`src/rtl/mem_port_arbiter_if.sv`:
```
// mem_port_arbiter_if
//  Bundles the two requester ports (P = processor, D = debug/loader), the
//  single-port memory connection and the status outputs of mem_port_arbiter.
//  Ports per requester x in {p, d}:
//    x_req, x_write, x_addr, x_data   requester -> arbiter
//    x_gnt, x_valid, x_rdata          arbiter -> requester
//  Memory side: mem_addr, mem_data, mem_wren (arbiter -> memory), mem_q (memory -> arbiter)
//  Status: busy, owner (0 = P, 1 = D)
//  Modports: master = requesters plus memory model, slave = the arbiter.
interface mem_port_arbiter_if #(
    parameter int AW = 5,
    parameter int DW = 16
);
    logic          p_req;
    logic          p_write;
    logic [AW-1:0] p_addr;
    logic [DW-1:0] p_data;
    logic          p_gnt;
    logic          p_valid;
    logic [DW-1:0] p_rdata;

    logic          d_req;
    logic          d_write;
    logic [AW-1:0] d_addr;
    logic [DW-1:0] d_data;
    logic          d_gnt;
    logic          d_valid;
    logic [DW-1:0] d_rdata;

    logic [AW-1:0] mem_addr;
    logic [DW-1:0] mem_data;
    logic          mem_wren;
    logic [DW-1:0] mem_q;

    logic          busy;
    logic          owner;

    modport master (
        output p_req, p_write, p_addr, p_data,
        output d_req, d_write, d_addr, d_data,
        output mem_q,
        input  p_gnt, p_valid, p_rdata,
        input  d_gnt, d_valid, d_rdata,
        input  mem_addr, mem_data, mem_wren,
        input  busy, owner
    );

    modport slave (
        input  p_req, p_write, p_addr, p_data,
        input  d_req, d_write, d_addr, d_data,
        input  mem_q,
        output p_gnt, p_valid, p_rdata,
        output d_gnt, d_valid, d_rdata,
        output mem_addr, mem_data, mem_wren,
        output busy, owner
    );
endinterface

```
`src/rtl/mem_port_arbiter.sv`:
```
// mem_port_arbiter
//  Shares one single-port synchronous memory between the processor (P) and a
//  debug/loader port (D). Round-robin arbitration, one transaction at a time,
//  fixed IDLE -> ISSUE -> WAIT sequence (one transaction per 3 cycles).
//  Ports:
//    clk   system clock, all registers update on its rising edge
//    rst   synchronous active-high reset
//    bus   mem_port_arbiter_if.slave: requester handshakes, memory port, busy/owner
//  Timing: request seen in IDLE at T -> gnt at T+1 (ISSUE, memory address and
//  write enable presented), memory data returns in T+2 (WAIT), valid/rdata at
//  T+3, which is already an IDLE cycle able to arbitrate again.
module mem_port_arbiter #(
    parameter int AW = 5,
    parameter int DW = 16
) (
    input  logic                clk,
    input  logic                rst,
    mem_port_arbiter_if.slave   bus
);

    typedef enum logic [1:0] {
        ST_IDLE  = 2'd0,
        ST_ISSUE = 2'd1,
        ST_WAIT  = 2'd2
    } state_t;

    state_t        state_r;
    state_t        state_nxt_s;

    logic          grant_s;
    logic          win_d_s;
    logic          win_write_s;
    logic [AW-1:0] win_addr_s;
    logic [DW-1:0] win_data_s;

    logic          last_owner_r;
    logic          owner_r;
    logic          lat_write_r;
    logic          busy_r;
    logic          p_gnt_r;
    logic          d_gnt_r;
    logic          p_valid_r;
    logic          d_valid_r;
    logic          mem_wren_r;
    logic [AW-1:0] mem_addr_r;
    logic [DW-1:0] mem_data_r;
    logic [DW-1:0] p_rdata_r;
    logic [DW-1:0] d_rdata_r;

    // Next-state and arbitration decision; a tie goes to the port that did not own last.
    always_comb begin
        state_nxt_s = state_r;
        grant_s     = 1'b0;
        win_d_s     = 1'b0;
        case (state_r)
            ST_IDLE: begin
                if (bus.p_req && bus.d_req) begin
                    grant_s = 1'b1;
                    win_d_s = ~last_owner_r;
                end else if (bus.p_req) begin
                    grant_s = 1'b1;
                    win_d_s = 1'b0;
                end else if (bus.d_req) begin
                    grant_s = 1'b1;
                    win_d_s = 1'b1;
                end else begin
                    grant_s = 1'b0;
                    win_d_s = 1'b0;
                end
                if (grant_s) begin
                    state_nxt_s = ST_ISSUE;
                end else begin
                    state_nxt_s = ST_IDLE;
                end
            end
            ST_ISSUE: state_nxt_s = ST_WAIT;
            ST_WAIT:  state_nxt_s = ST_IDLE;
            default:  state_nxt_s = ST_IDLE;
        endcase
    end

    // Select the winning requester's command fields.
    always_comb begin
        win_write_s = 1'b0;
        win_addr_s  = {AW{1'b0}};
        win_data_s  = {DW{1'b0}};
        if (win_d_s) begin
            win_write_s = bus.d_write;
            win_addr_s  = bus.d_addr;
            win_data_s  = bus.d_data;
        end else begin
            win_write_s = bus.p_write;
            win_addr_s  = bus.p_addr;
            win_data_s  = bus.p_data;
        end
    end

    // State register and one-cycle handshake pulses (gnt in ISSUE, valid after WAIT).
    always_ff @(posedge clk) begin
        if (rst) begin
            state_r    <= ST_IDLE;
            busy_r     <= 1'b0;
            p_gnt_r    <= 1'b0;
            d_gnt_r    <= 1'b0;
            p_valid_r  <= 1'b0;
            d_valid_r  <= 1'b0;
            mem_wren_r <= 1'b0;
        end else begin
            state_r    <= state_nxt_s;
            busy_r     <= (state_nxt_s != ST_IDLE);
            p_gnt_r    <= grant_s & ~win_d_s;
            d_gnt_r    <= grant_s & win_d_s;
            // Write enable exists only in the ISSUE cycle that follows a grant.
            mem_wren_r <= grant_s & win_write_s;
            p_valid_r  <= (state_r == ST_WAIT) & ~owner_r;
            d_valid_r  <= (state_r == ST_WAIT) & owner_r;
        end
    end

    // Latch the accepted transaction and ownership; held until the next grant.
    always_ff @(posedge clk) begin
        if (rst) begin
            owner_r      <= 1'b0;
            last_owner_r <= 1'b1;
            lat_write_r  <= 1'b0;
            mem_addr_r   <= {AW{1'b0}};
            mem_data_r   <= {DW{1'b0}};
        end else if (grant_s) begin
            owner_r      <= win_d_s;
            last_owner_r <= win_d_s;
            lat_write_r  <= win_write_s;
            mem_addr_r   <= win_addr_s;
            mem_data_r   <= win_data_s;
        end
    end

    // Capture read data at the end of WAIT; writes leave the owner's rdata untouched.
    always_ff @(posedge clk) begin
        if (rst) begin
            p_rdata_r <= {DW{1'b0}};
            d_rdata_r <= {DW{1'b0}};
        end else if ((state_r == ST_WAIT) && !lat_write_r) begin
            if (owner_r) begin
                d_rdata_r <= bus.mem_q;
            end else begin
                p_rdata_r <= bus.mem_q;
            end
        end
    end

    assign bus.p_gnt    = p_gnt_r;
    assign bus.d_gnt    = d_gnt_r;
    assign bus.p_valid  = p_valid_r;
    assign bus.d_valid  = d_valid_r;
    assign bus.p_rdata  = p_rdata_r;
    assign bus.d_rdata  = d_rdata_r;
    assign bus.mem_addr = mem_addr_r;
    assign bus.mem_data = mem_data_r;
    assign bus.mem_wren = mem_wren_r;
    assign bus.busy     = busy_r;
    assign bus.owner    = owner_r;

endmodule

```
`src/flat_wrapper.sv`:
```
// flat-port wrapper written by rule: the top's interface ports become plain ports
module mem_port_arbiter_flat 
#(
    parameter int AW = 5,
    parameter int DW = 16
)
  (clk, rst, bus_p_req, bus_p_write, bus_p_addr, bus_p_data, bus_d_req, bus_d_write, bus_d_addr, bus_d_data, bus_mem_q, bus_p_gnt, bus_p_valid, bus_p_rdata, bus_d_gnt, bus_d_valid, bus_d_rdata, bus_mem_addr, bus_mem_data, bus_mem_wren, bus_busy, bus_owner);
  mem_port_arbiter_if #(.AW(AW), .DW(DW)) bus_i ();
  input  logic clk;
  input  logic rst;
  input wire logic [$bits(bus_i.p_req)-1:0] bus_p_req;
  input wire logic [$bits(bus_i.p_write)-1:0] bus_p_write;
  input wire logic [$bits(bus_i.p_addr)-1:0] bus_p_addr;
  input wire logic [$bits(bus_i.p_data)-1:0] bus_p_data;
  input wire logic [$bits(bus_i.d_req)-1:0] bus_d_req;
  input wire logic [$bits(bus_i.d_write)-1:0] bus_d_write;
  input wire logic [$bits(bus_i.d_addr)-1:0] bus_d_addr;
  input wire logic [$bits(bus_i.d_data)-1:0] bus_d_data;
  input wire logic [$bits(bus_i.mem_q)-1:0] bus_mem_q;
  output wire logic [$bits(bus_i.p_gnt)-1:0] bus_p_gnt;
  output wire logic [$bits(bus_i.p_valid)-1:0] bus_p_valid;
  output wire logic [$bits(bus_i.p_rdata)-1:0] bus_p_rdata;
  output wire logic [$bits(bus_i.d_gnt)-1:0] bus_d_gnt;
  output wire logic [$bits(bus_i.d_valid)-1:0] bus_d_valid;
  output wire logic [$bits(bus_i.d_rdata)-1:0] bus_d_rdata;
  output wire logic [$bits(bus_i.mem_addr)-1:0] bus_mem_addr;
  output wire logic [$bits(bus_i.mem_data)-1:0] bus_mem_data;
  output wire logic [$bits(bus_i.mem_wren)-1:0] bus_mem_wren;
  output wire logic [$bits(bus_i.busy)-1:0] bus_busy;
  output wire logic [$bits(bus_i.owner)-1:0] bus_owner;
  assign bus_i.p_req = bus_p_req;
  assign bus_i.p_write = bus_p_write;
  assign bus_i.p_addr = bus_p_addr;
  assign bus_i.p_data = bus_p_data;
  assign bus_i.d_req = bus_d_req;
  assign bus_i.d_write = bus_d_write;
  assign bus_i.d_addr = bus_d_addr;
  assign bus_i.d_data = bus_d_data;
  assign bus_i.mem_q = bus_mem_q;
  assign bus_p_gnt = bus_i.p_gnt;
  assign bus_p_valid = bus_i.p_valid;
  assign bus_p_rdata = bus_i.p_rdata;
  assign bus_d_gnt = bus_i.d_gnt;
  assign bus_d_valid = bus_i.d_valid;
  assign bus_d_rdata = bus_i.d_rdata;
  assign bus_mem_addr = bus_i.mem_addr;
  assign bus_mem_data = bus_i.mem_data;
  assign bus_mem_wren = bus_i.mem_wren;
  assign bus_busy = bus_i.busy;
  assign bus_owner = bus_i.owner;
  mem_port_arbiter #(.AW(AW), .DW(DW)) u_core (.clk(clk), .rst(rst), .bus(bus_i));
endmodule
```
`config.mk`:
```
export PLATFORM = asap7
export DESIGN_NAME = mem_port_arbiter_flat
export DESIGN_NICKNAME = d
export VERILOG_FILES = /design/src/rtl/mem_port_arbiter_if.sv /design/src/rtl/mem_port_arbiter.sv /design/src/flat_wrapper.sv
export SDC_FILE = /design/constraint.sdc
export NUM_CORES = 1
export LEC_CHECK = 0
export ABC_AREA = 1
export BUFFER_PORTS_ARGS = -buffer_cell BUFx2_ASAP7_75t_R
export CELL_PAD_IN_SITES_DETAIL_PLACEMENT = 0
export CELL_PAD_IN_SITES_GLOBAL_PLACEMENT = 2
export CORE_ASPECT_RATIO = 2
export CORE_MARGIN = 1
export CORE_UTILIZATION = 32
export CORNER = TC
export DETAILED_ROUTE_END_ITERATION = 8
export PLACE_DENSITY = 0.83
export SETUP_SLACK_MARGIN = 50.0
export SYNTH_ARGS = -nofsm -noshare
export SYNTH_HDL_FRONTEND = slang
export SYNTH_SLANG_ARGS = --single-unit
```
`constraint.sdc`:
```
# times in ps, capacitances in fF
create_clock -name clk -period 290 [get_ports clk]
set_clock_uncertainty 20 [all_clocks]
set_input_delay 43.5 -clock clk [delete_from_list [all_inputs] [get_ports clk]]
set_output_delay 43.5 -clock clk [all_outputs]
set_load 2 [all_outputs]
```
Word-level counts from Yosys, hierarchy flattened:

Cells that the tools add are included.

* word-level logic and storage cells: 44
* register bits after elaboration: 64
* output and inout port bits: 60

* eq/ne operators: 2
* bitwise logic cells: 8
* reduce and logical (&&, ||, !) cells: 7
* mux-type cells: 13

Operator list (number)
* 16-bit 2-to-1 mux: 1
* 1-bit 2-to-1 mux: 10
* 1-bit bitwise AND: 5
* 5-bit 2-to-1 mux: 1
* 2-bit case mux with 2 select lines: 1
* 2-bit AND reduction: 2
* 1-bit inverter: 3
* 2-bit by 1-bit == test with 1-bit output, second input constant: 1
* 2-bit == test, second input constant: 1
* 1-bit logical AND: 2
* 2-bit logical NOT: 1
* 2-bit nonzero test: 1
* 1-bit logical NOT: 1

Logic depth before layout (Yosys ltp):

* depth after elaboration: 7
* mapped depth: 8
* mapped depth without buffers: 6

Worst setup path after synthesis:

No wires, ideal clock.

* path kind: register to register
* start: reg u_core.state_r[1]
* end: reg u_core.owner_r, in the netlist u_core.bus.owner
* path slack: 46.7 ps
* data arrival time: 202.6 ps
* cell stages (with the launch flop): 6
* path buffers: 1
* data required time: 249.3 ps
* library setup time: 20.7 ps
* path through: DFFHQNx1 NAND2x2 NOR2x2 BUFx6f OR3x1 NAND2x1

* longest elaborated chain between the ends: 2
* elaborated cells between the ends (all ways): 3

Ends and longest elaborated chain
* start: declaration: RTL line mem_port_arbiter.sv:27 `state_t state_r;`
* start signal: assignment: RTL line mem_port_arbiter.sv:109 `state_r <= state_nxt_s;`
* 2-bit logical NOT (*): RTL line mem_port_arbiter.sv:55 `case (state_r)`
* 1-bit 2-to-1 mux: RTL line mem_port_arbiter.sv:55
* end signal: assignment: RTL line mem_port_arbiter.sv:129 `owner_r <= win_d_s;`
* end: declaration: RTL line mem_port_arbiter.sv:37 `logic owner_r;`

Mark *: on every way between the ends. The rest lies on a longest branch, timed or not.
A chain may end at the register's enable or synchronous reset.

Worst setup path in the final report:

* start: reg u_core.state_r[1]
* end: reg u_core.p_rdata_r[7], in the netlist u_core.bus.p_rdata[7]

* longest elaborated chain between the ends: 3

Ends and longest elaborated chain
* 2-bit == test: RTL line mem_port_arbiter.sv:142 `end else if ((state_r == ST_WAIT) && !lat_write_r) begin`
* 1-bit logical AND: RTL line mem_port_arbiter.sv:142
* 2-bit AND reduction (no source line)
* end signal: assignment: RTL line mem_port_arbiter.sv:140 `p_rdata_r <= {DW{1'b0}};`
* end signal: assignment: RTL line mem_port_arbiter.sv:146 `p_rdata_r <= bus.mem_q;`
* end: declaration: RTL line mem_port_arbiter.sv:47 `logic [DW-1:0] p_rdata_r;`

Every way passes these cells.

==> load_flow_metrics.sql <==
INSERT INTO impl_metrics (metric_group, metric, value, unit) VALUES
('timing', 'setup_repair_after_global_routing_missed_its_margin', 'true', ''),
('timing', 'slew_viol_final', '0', ''),
('floorplanning', 'die_w', '10.63', 'µm'),
('global_route', 'global_route.usage.total', '0.06966', ''),
('clock_tree', 'cts-htree-levels', '3', ''),
('yosys', 'netlist_instances', '355', ''),
('yosys', 'ys_seq_area_frac', '0.3911', ''),
('routing', 'm2_length', '345', 'µm'),
('clock_tree', 'clock-sinks', '64', ''),
('floorplanning', 'initial_utilization', '0.3267', ''),
('timing', 'slew-limit-headroom', '0.6635', ''),
('yosys', 'synthesis.nets', '419', ''),
('placed_design', 'postPlaceCellArea', '59.24', 'µm²'),
('power', 'ir_worst_vdd', '3.373', 'mV'),
('routing', 'routed_wl', '1118', 'µm'),
('cells_and_area', 'drive_above_1_share', '0.5437', ''),
('cells_and_area', 'finalNetCount', '667', ''),
('routing', 'drc', '0', ''),
('clock_tree', 'deepest_clock_path_buffer_count', '2', ''),
('hold_path', 'worst_hold_path_type', 'in2reg', ''),
('floorplanning', 'floorplan.die.height', '19.27', 'µm'),
('routing', 'route.detailed.vias_per_inst', '5.111', ''),
('routing', 'highest-signal-layer', 'M5', ''),
('power', 'power-per-cell-area', '9252', 'mW/mm²'),
('power', 'leakagePower', '0.06796', 'µW'),
('yosys', 'synthesis.area_per_instance', '0.1344', 'µm²'),
('routing', 'route.m4.wl', '103', 'µm'),
('setup_path', 'critical_path_s_largest_stage_delay', '67', 'ps'),
('clock_tree', 'cts_inserted_buffers', '9', ''),
('cells_and_area', 'ff_latch_area', '18.66', 'µm²'),
('placed_design', 'detailedPlacementHpwl', '826.9', 'µm'),
('placed_design', 'routabilityCongestion', '0.5235', ''),
('global_route', 'globalRoute.totalOverflow', '0', ''),
('cells_and_area', 'syn2layout_area_growth', '50.41', '%'),
('cells_and_area', 'post-route-cell-area', '71.78', 'µm²'),
('routing', 'drtPass1Iterations', '4', ''),
('setup_path', 'cpMaxStageDelayCell', 'DFFHQNx1_ASAP7_75t_R', ''),
('global_route', 'maximum_number_of_pins_on_one_net_before_global_route_repair', '38', ''),
('setup_path', 'critPathArrivalTime', '268', 'ps'),
('yosys', 'ys_ff_latch', '64', ''),
('clock_tree', 'cts_root_buf', 'BUFx4_ASAP7_75t_R', ''),
('yosys', 'synth_cell_types', '21', ''),
('clock_tree', 'tritoncts_clock_tree', 'built', ''),
('global_route', 'number_of_global_route_vias_before_repair', '3994', ''),
('setup_path', 'classification_of_the_worst_setup_path', 'reg2reg', ''),
('placed_design', 'port-buffer-count', '123', ''),
('routing', 'routed-wl-m3', '617', 'µm'),
('setup_path', 'worstPathBufferInverterCount', '2', ''),
('timing', 'period_minus_slack', '239.9', 'ps'),
('setup_path', 'crit_chain', 'BUFx3, NOR2x2, AND3x4, BUFx12f, NAND2x1, AOI21x1', ''),
('yosys', 'post_synth_instance_area', '47.72', 'µm²'),
('job', 'maxCapViolations', '0', ''),
('setup_path', 'worst_setup_path_end_kind', 'register', ''),
('cells_and_area', 'multi_input_comb_area', '23.98', 'µm²'),
('routing', 'average_wire_length_per_cell_after_detail_routing', '1.525', 'µm'),
('timing', 'timing_hold_violations_final', '0', ''),
('routing', 'detailedRoute.firstIterationViolations', '32', ''),
('status', 'status', 'complete, no violations', ''),
('timing', 'fin_crit_sh', '0.8271', ''),
('floorplanning', 'std_cell_rows', '63', ''),
('routing', 'vias', '3746', ''),
('cells_and_area', 'antenna-diode-count', '0', ''),
('setup_path', 'crit_path_max_fanout', '8', ''),
('clock_tree', 'worst_skew_pair.late_latency', '63', 'ps'),
('floorplanning', 'io_pins', '124', ''),
('timing', 'tightestPinTransition', '107.7', 'ps'),
('power', 'p_total', '664.1', 'µW'),
('setup_path', 'cp-start-kind', 'register', ''),
('timing', 'max_clock_freq', '4169', 'MHz'),
('setup_path', 'timing.critical_path.max_delay_family', 'flip-flops', ''),
('setup_path', 'required', '318', 'ps'),
('floorplanning', 'die_area', '204.9', 'µm²'),
('global_route', 'first_pass_grt_wire_length', '1802', 'µm'),
('cells_and_area', 'n_fill_cell', '745', ''),
('cells_and_area', 'utilization', '0.4915', ''),
('timing', 'tns', '0', 'ps'),
('timing', 'setup_violations', '0', ''),
('clock_tree', 'path_clk_slew', '22', 'ps'),
('routing', 'drtAntennaViolNets', '0', ''),
('floorplanning', 'placeableCoreArea', '146.0', 'µm²'),
('yosys', 'synthesis.yosys.warnings', '1', '');
[worst min-delay path: cells and delay by family]
kind	cells	cell delay [ps]
compound gates	1	8
buf+inv	2	33
simple gates	1	14
[timing repair]
action | 4_1_cts | 5_1_grt
setup buffers | 4 | 6
resized for setup | 13 | 23
hold buffers | 102 | 7
gates cloned | 1 | 3
endpoints found under the setup margin | 55 | 44
endpoints found under the hold margin | 56 | 8
pin swaps | 3 | 9
[layer usage]
layer	track usage	vias up
M7	0	-
M6	0	0
M5	0.02956	0
M4	0.03310	59
M3	0.1580	193
M2	0.1166	1909
M1	-	1585
[kinds of logic after synthesis]
logic type | after synthesis | synth area share
simple gates | 129 | 0.3052
buf+inv | 86 | 0.1185
compound gates | 76 | 0.1852
flops | 64 | 0.3911
[registers in the layout (all words and copies together), names as in the netlist]
signal,cells
u_core.bus.busy,1
u_core.bus.d_gnt,1
u_core.bus.d_rdata,16
u_core.bus.d_valid,1
u_core.bus.mem_addr,5
u_core.bus.mem_data,16
u_core.bus.mem_wren,1
u_core.bus.owner,1
u_core.bus.p_gnt,1
u_core.bus.p_rdata,16
u_core.bus.p_valid,1
u_core.last_owner_r,1
u_core.lat_write_r,1
u_core.state_r,2
[power by group]
| group | leakage (µW) | internal, µW | switching [µW] |
|---|---|---|---|
| Sequential | 0.0142 | 283 | 10.4 |
| Clock | 0.00228 | 110 | 93.2 |
| Combinational | 0.0515 | 79.2 | 88.5 |
[final timing paths]
path | cells after the start | slack, ps | startpoint | endpoint
worst max-delay path | 6 | 50 | u_core.state_r[1] | u_core.bus.p_rdata[7]
worst min-delay path | 4 | 2 | bus_p_data[8] | u_core.bus.mem_data[8]
worst max register to register | 6 | 50 | u_core.state_r[1] | u_core.bus.p_rdata[7]
worst min register to register | 3 | 48 | u_core.bus.p_rdata[0] | u_core.bus.p_rdata[0]
[cell type report]
cell class | instances | area share
multi-input cells | 205 | 0.3341
clock inverters | 1 | 0.001016
clock buffers | 14 | 0.02397
repair inverters | 1 | 0.001219
repair buffers | 256 | 0.2815
flip-flops and latches | 64 | 0.2600
well taps | 126 | 0.05119
inverters | 66 | 0.04692
[placed cells by master, fill, tap and decap left out, drive strengths merged]
cell type / n
AND2: 1
AND3: 6
AO21: 1
AOI21: 54
BUF: 270
DFFHQN: 64
INV: 68
NAND2: 69
NAND3: 23
NOR2: 26
NOR3: 1
OAI21: 21
OR3: 3
[cells in the mapped netlist, drive strengths merged]
cell type | n | area (µm²)
INV | 66 | 3.324
OR3 | 3 | 0.2624
AOI21 | 54 | 6.299
AND3 | 6 | 0.5249
NAND3 | 23 | 3.689
AO21 | 1 | 0.08748
NOR3 | 1 | 0.2916
AND2 | 1 | 0.08748
DFFHQN | 64 | 18.66
BUF | 20 | 2.333
NAND2 | 69 | 7.261
NOR2 | 26 | 2.449
OAI21 | 21 | 2.449
[per-stage QoR]
step	std cells	setup slack, ps	hold WS (ps)
2_1_floorplan	355	48.33	32.07
3_3_place_gp	595	31.79	47.71
3_5_place_dp	595	29.05	47.40
4_1_cts	717	44.60	0.1551
5_1_grt	733	43.65	0.1159
6_report	733	50.14	2.051
Power figures use the tool's default switching activity.
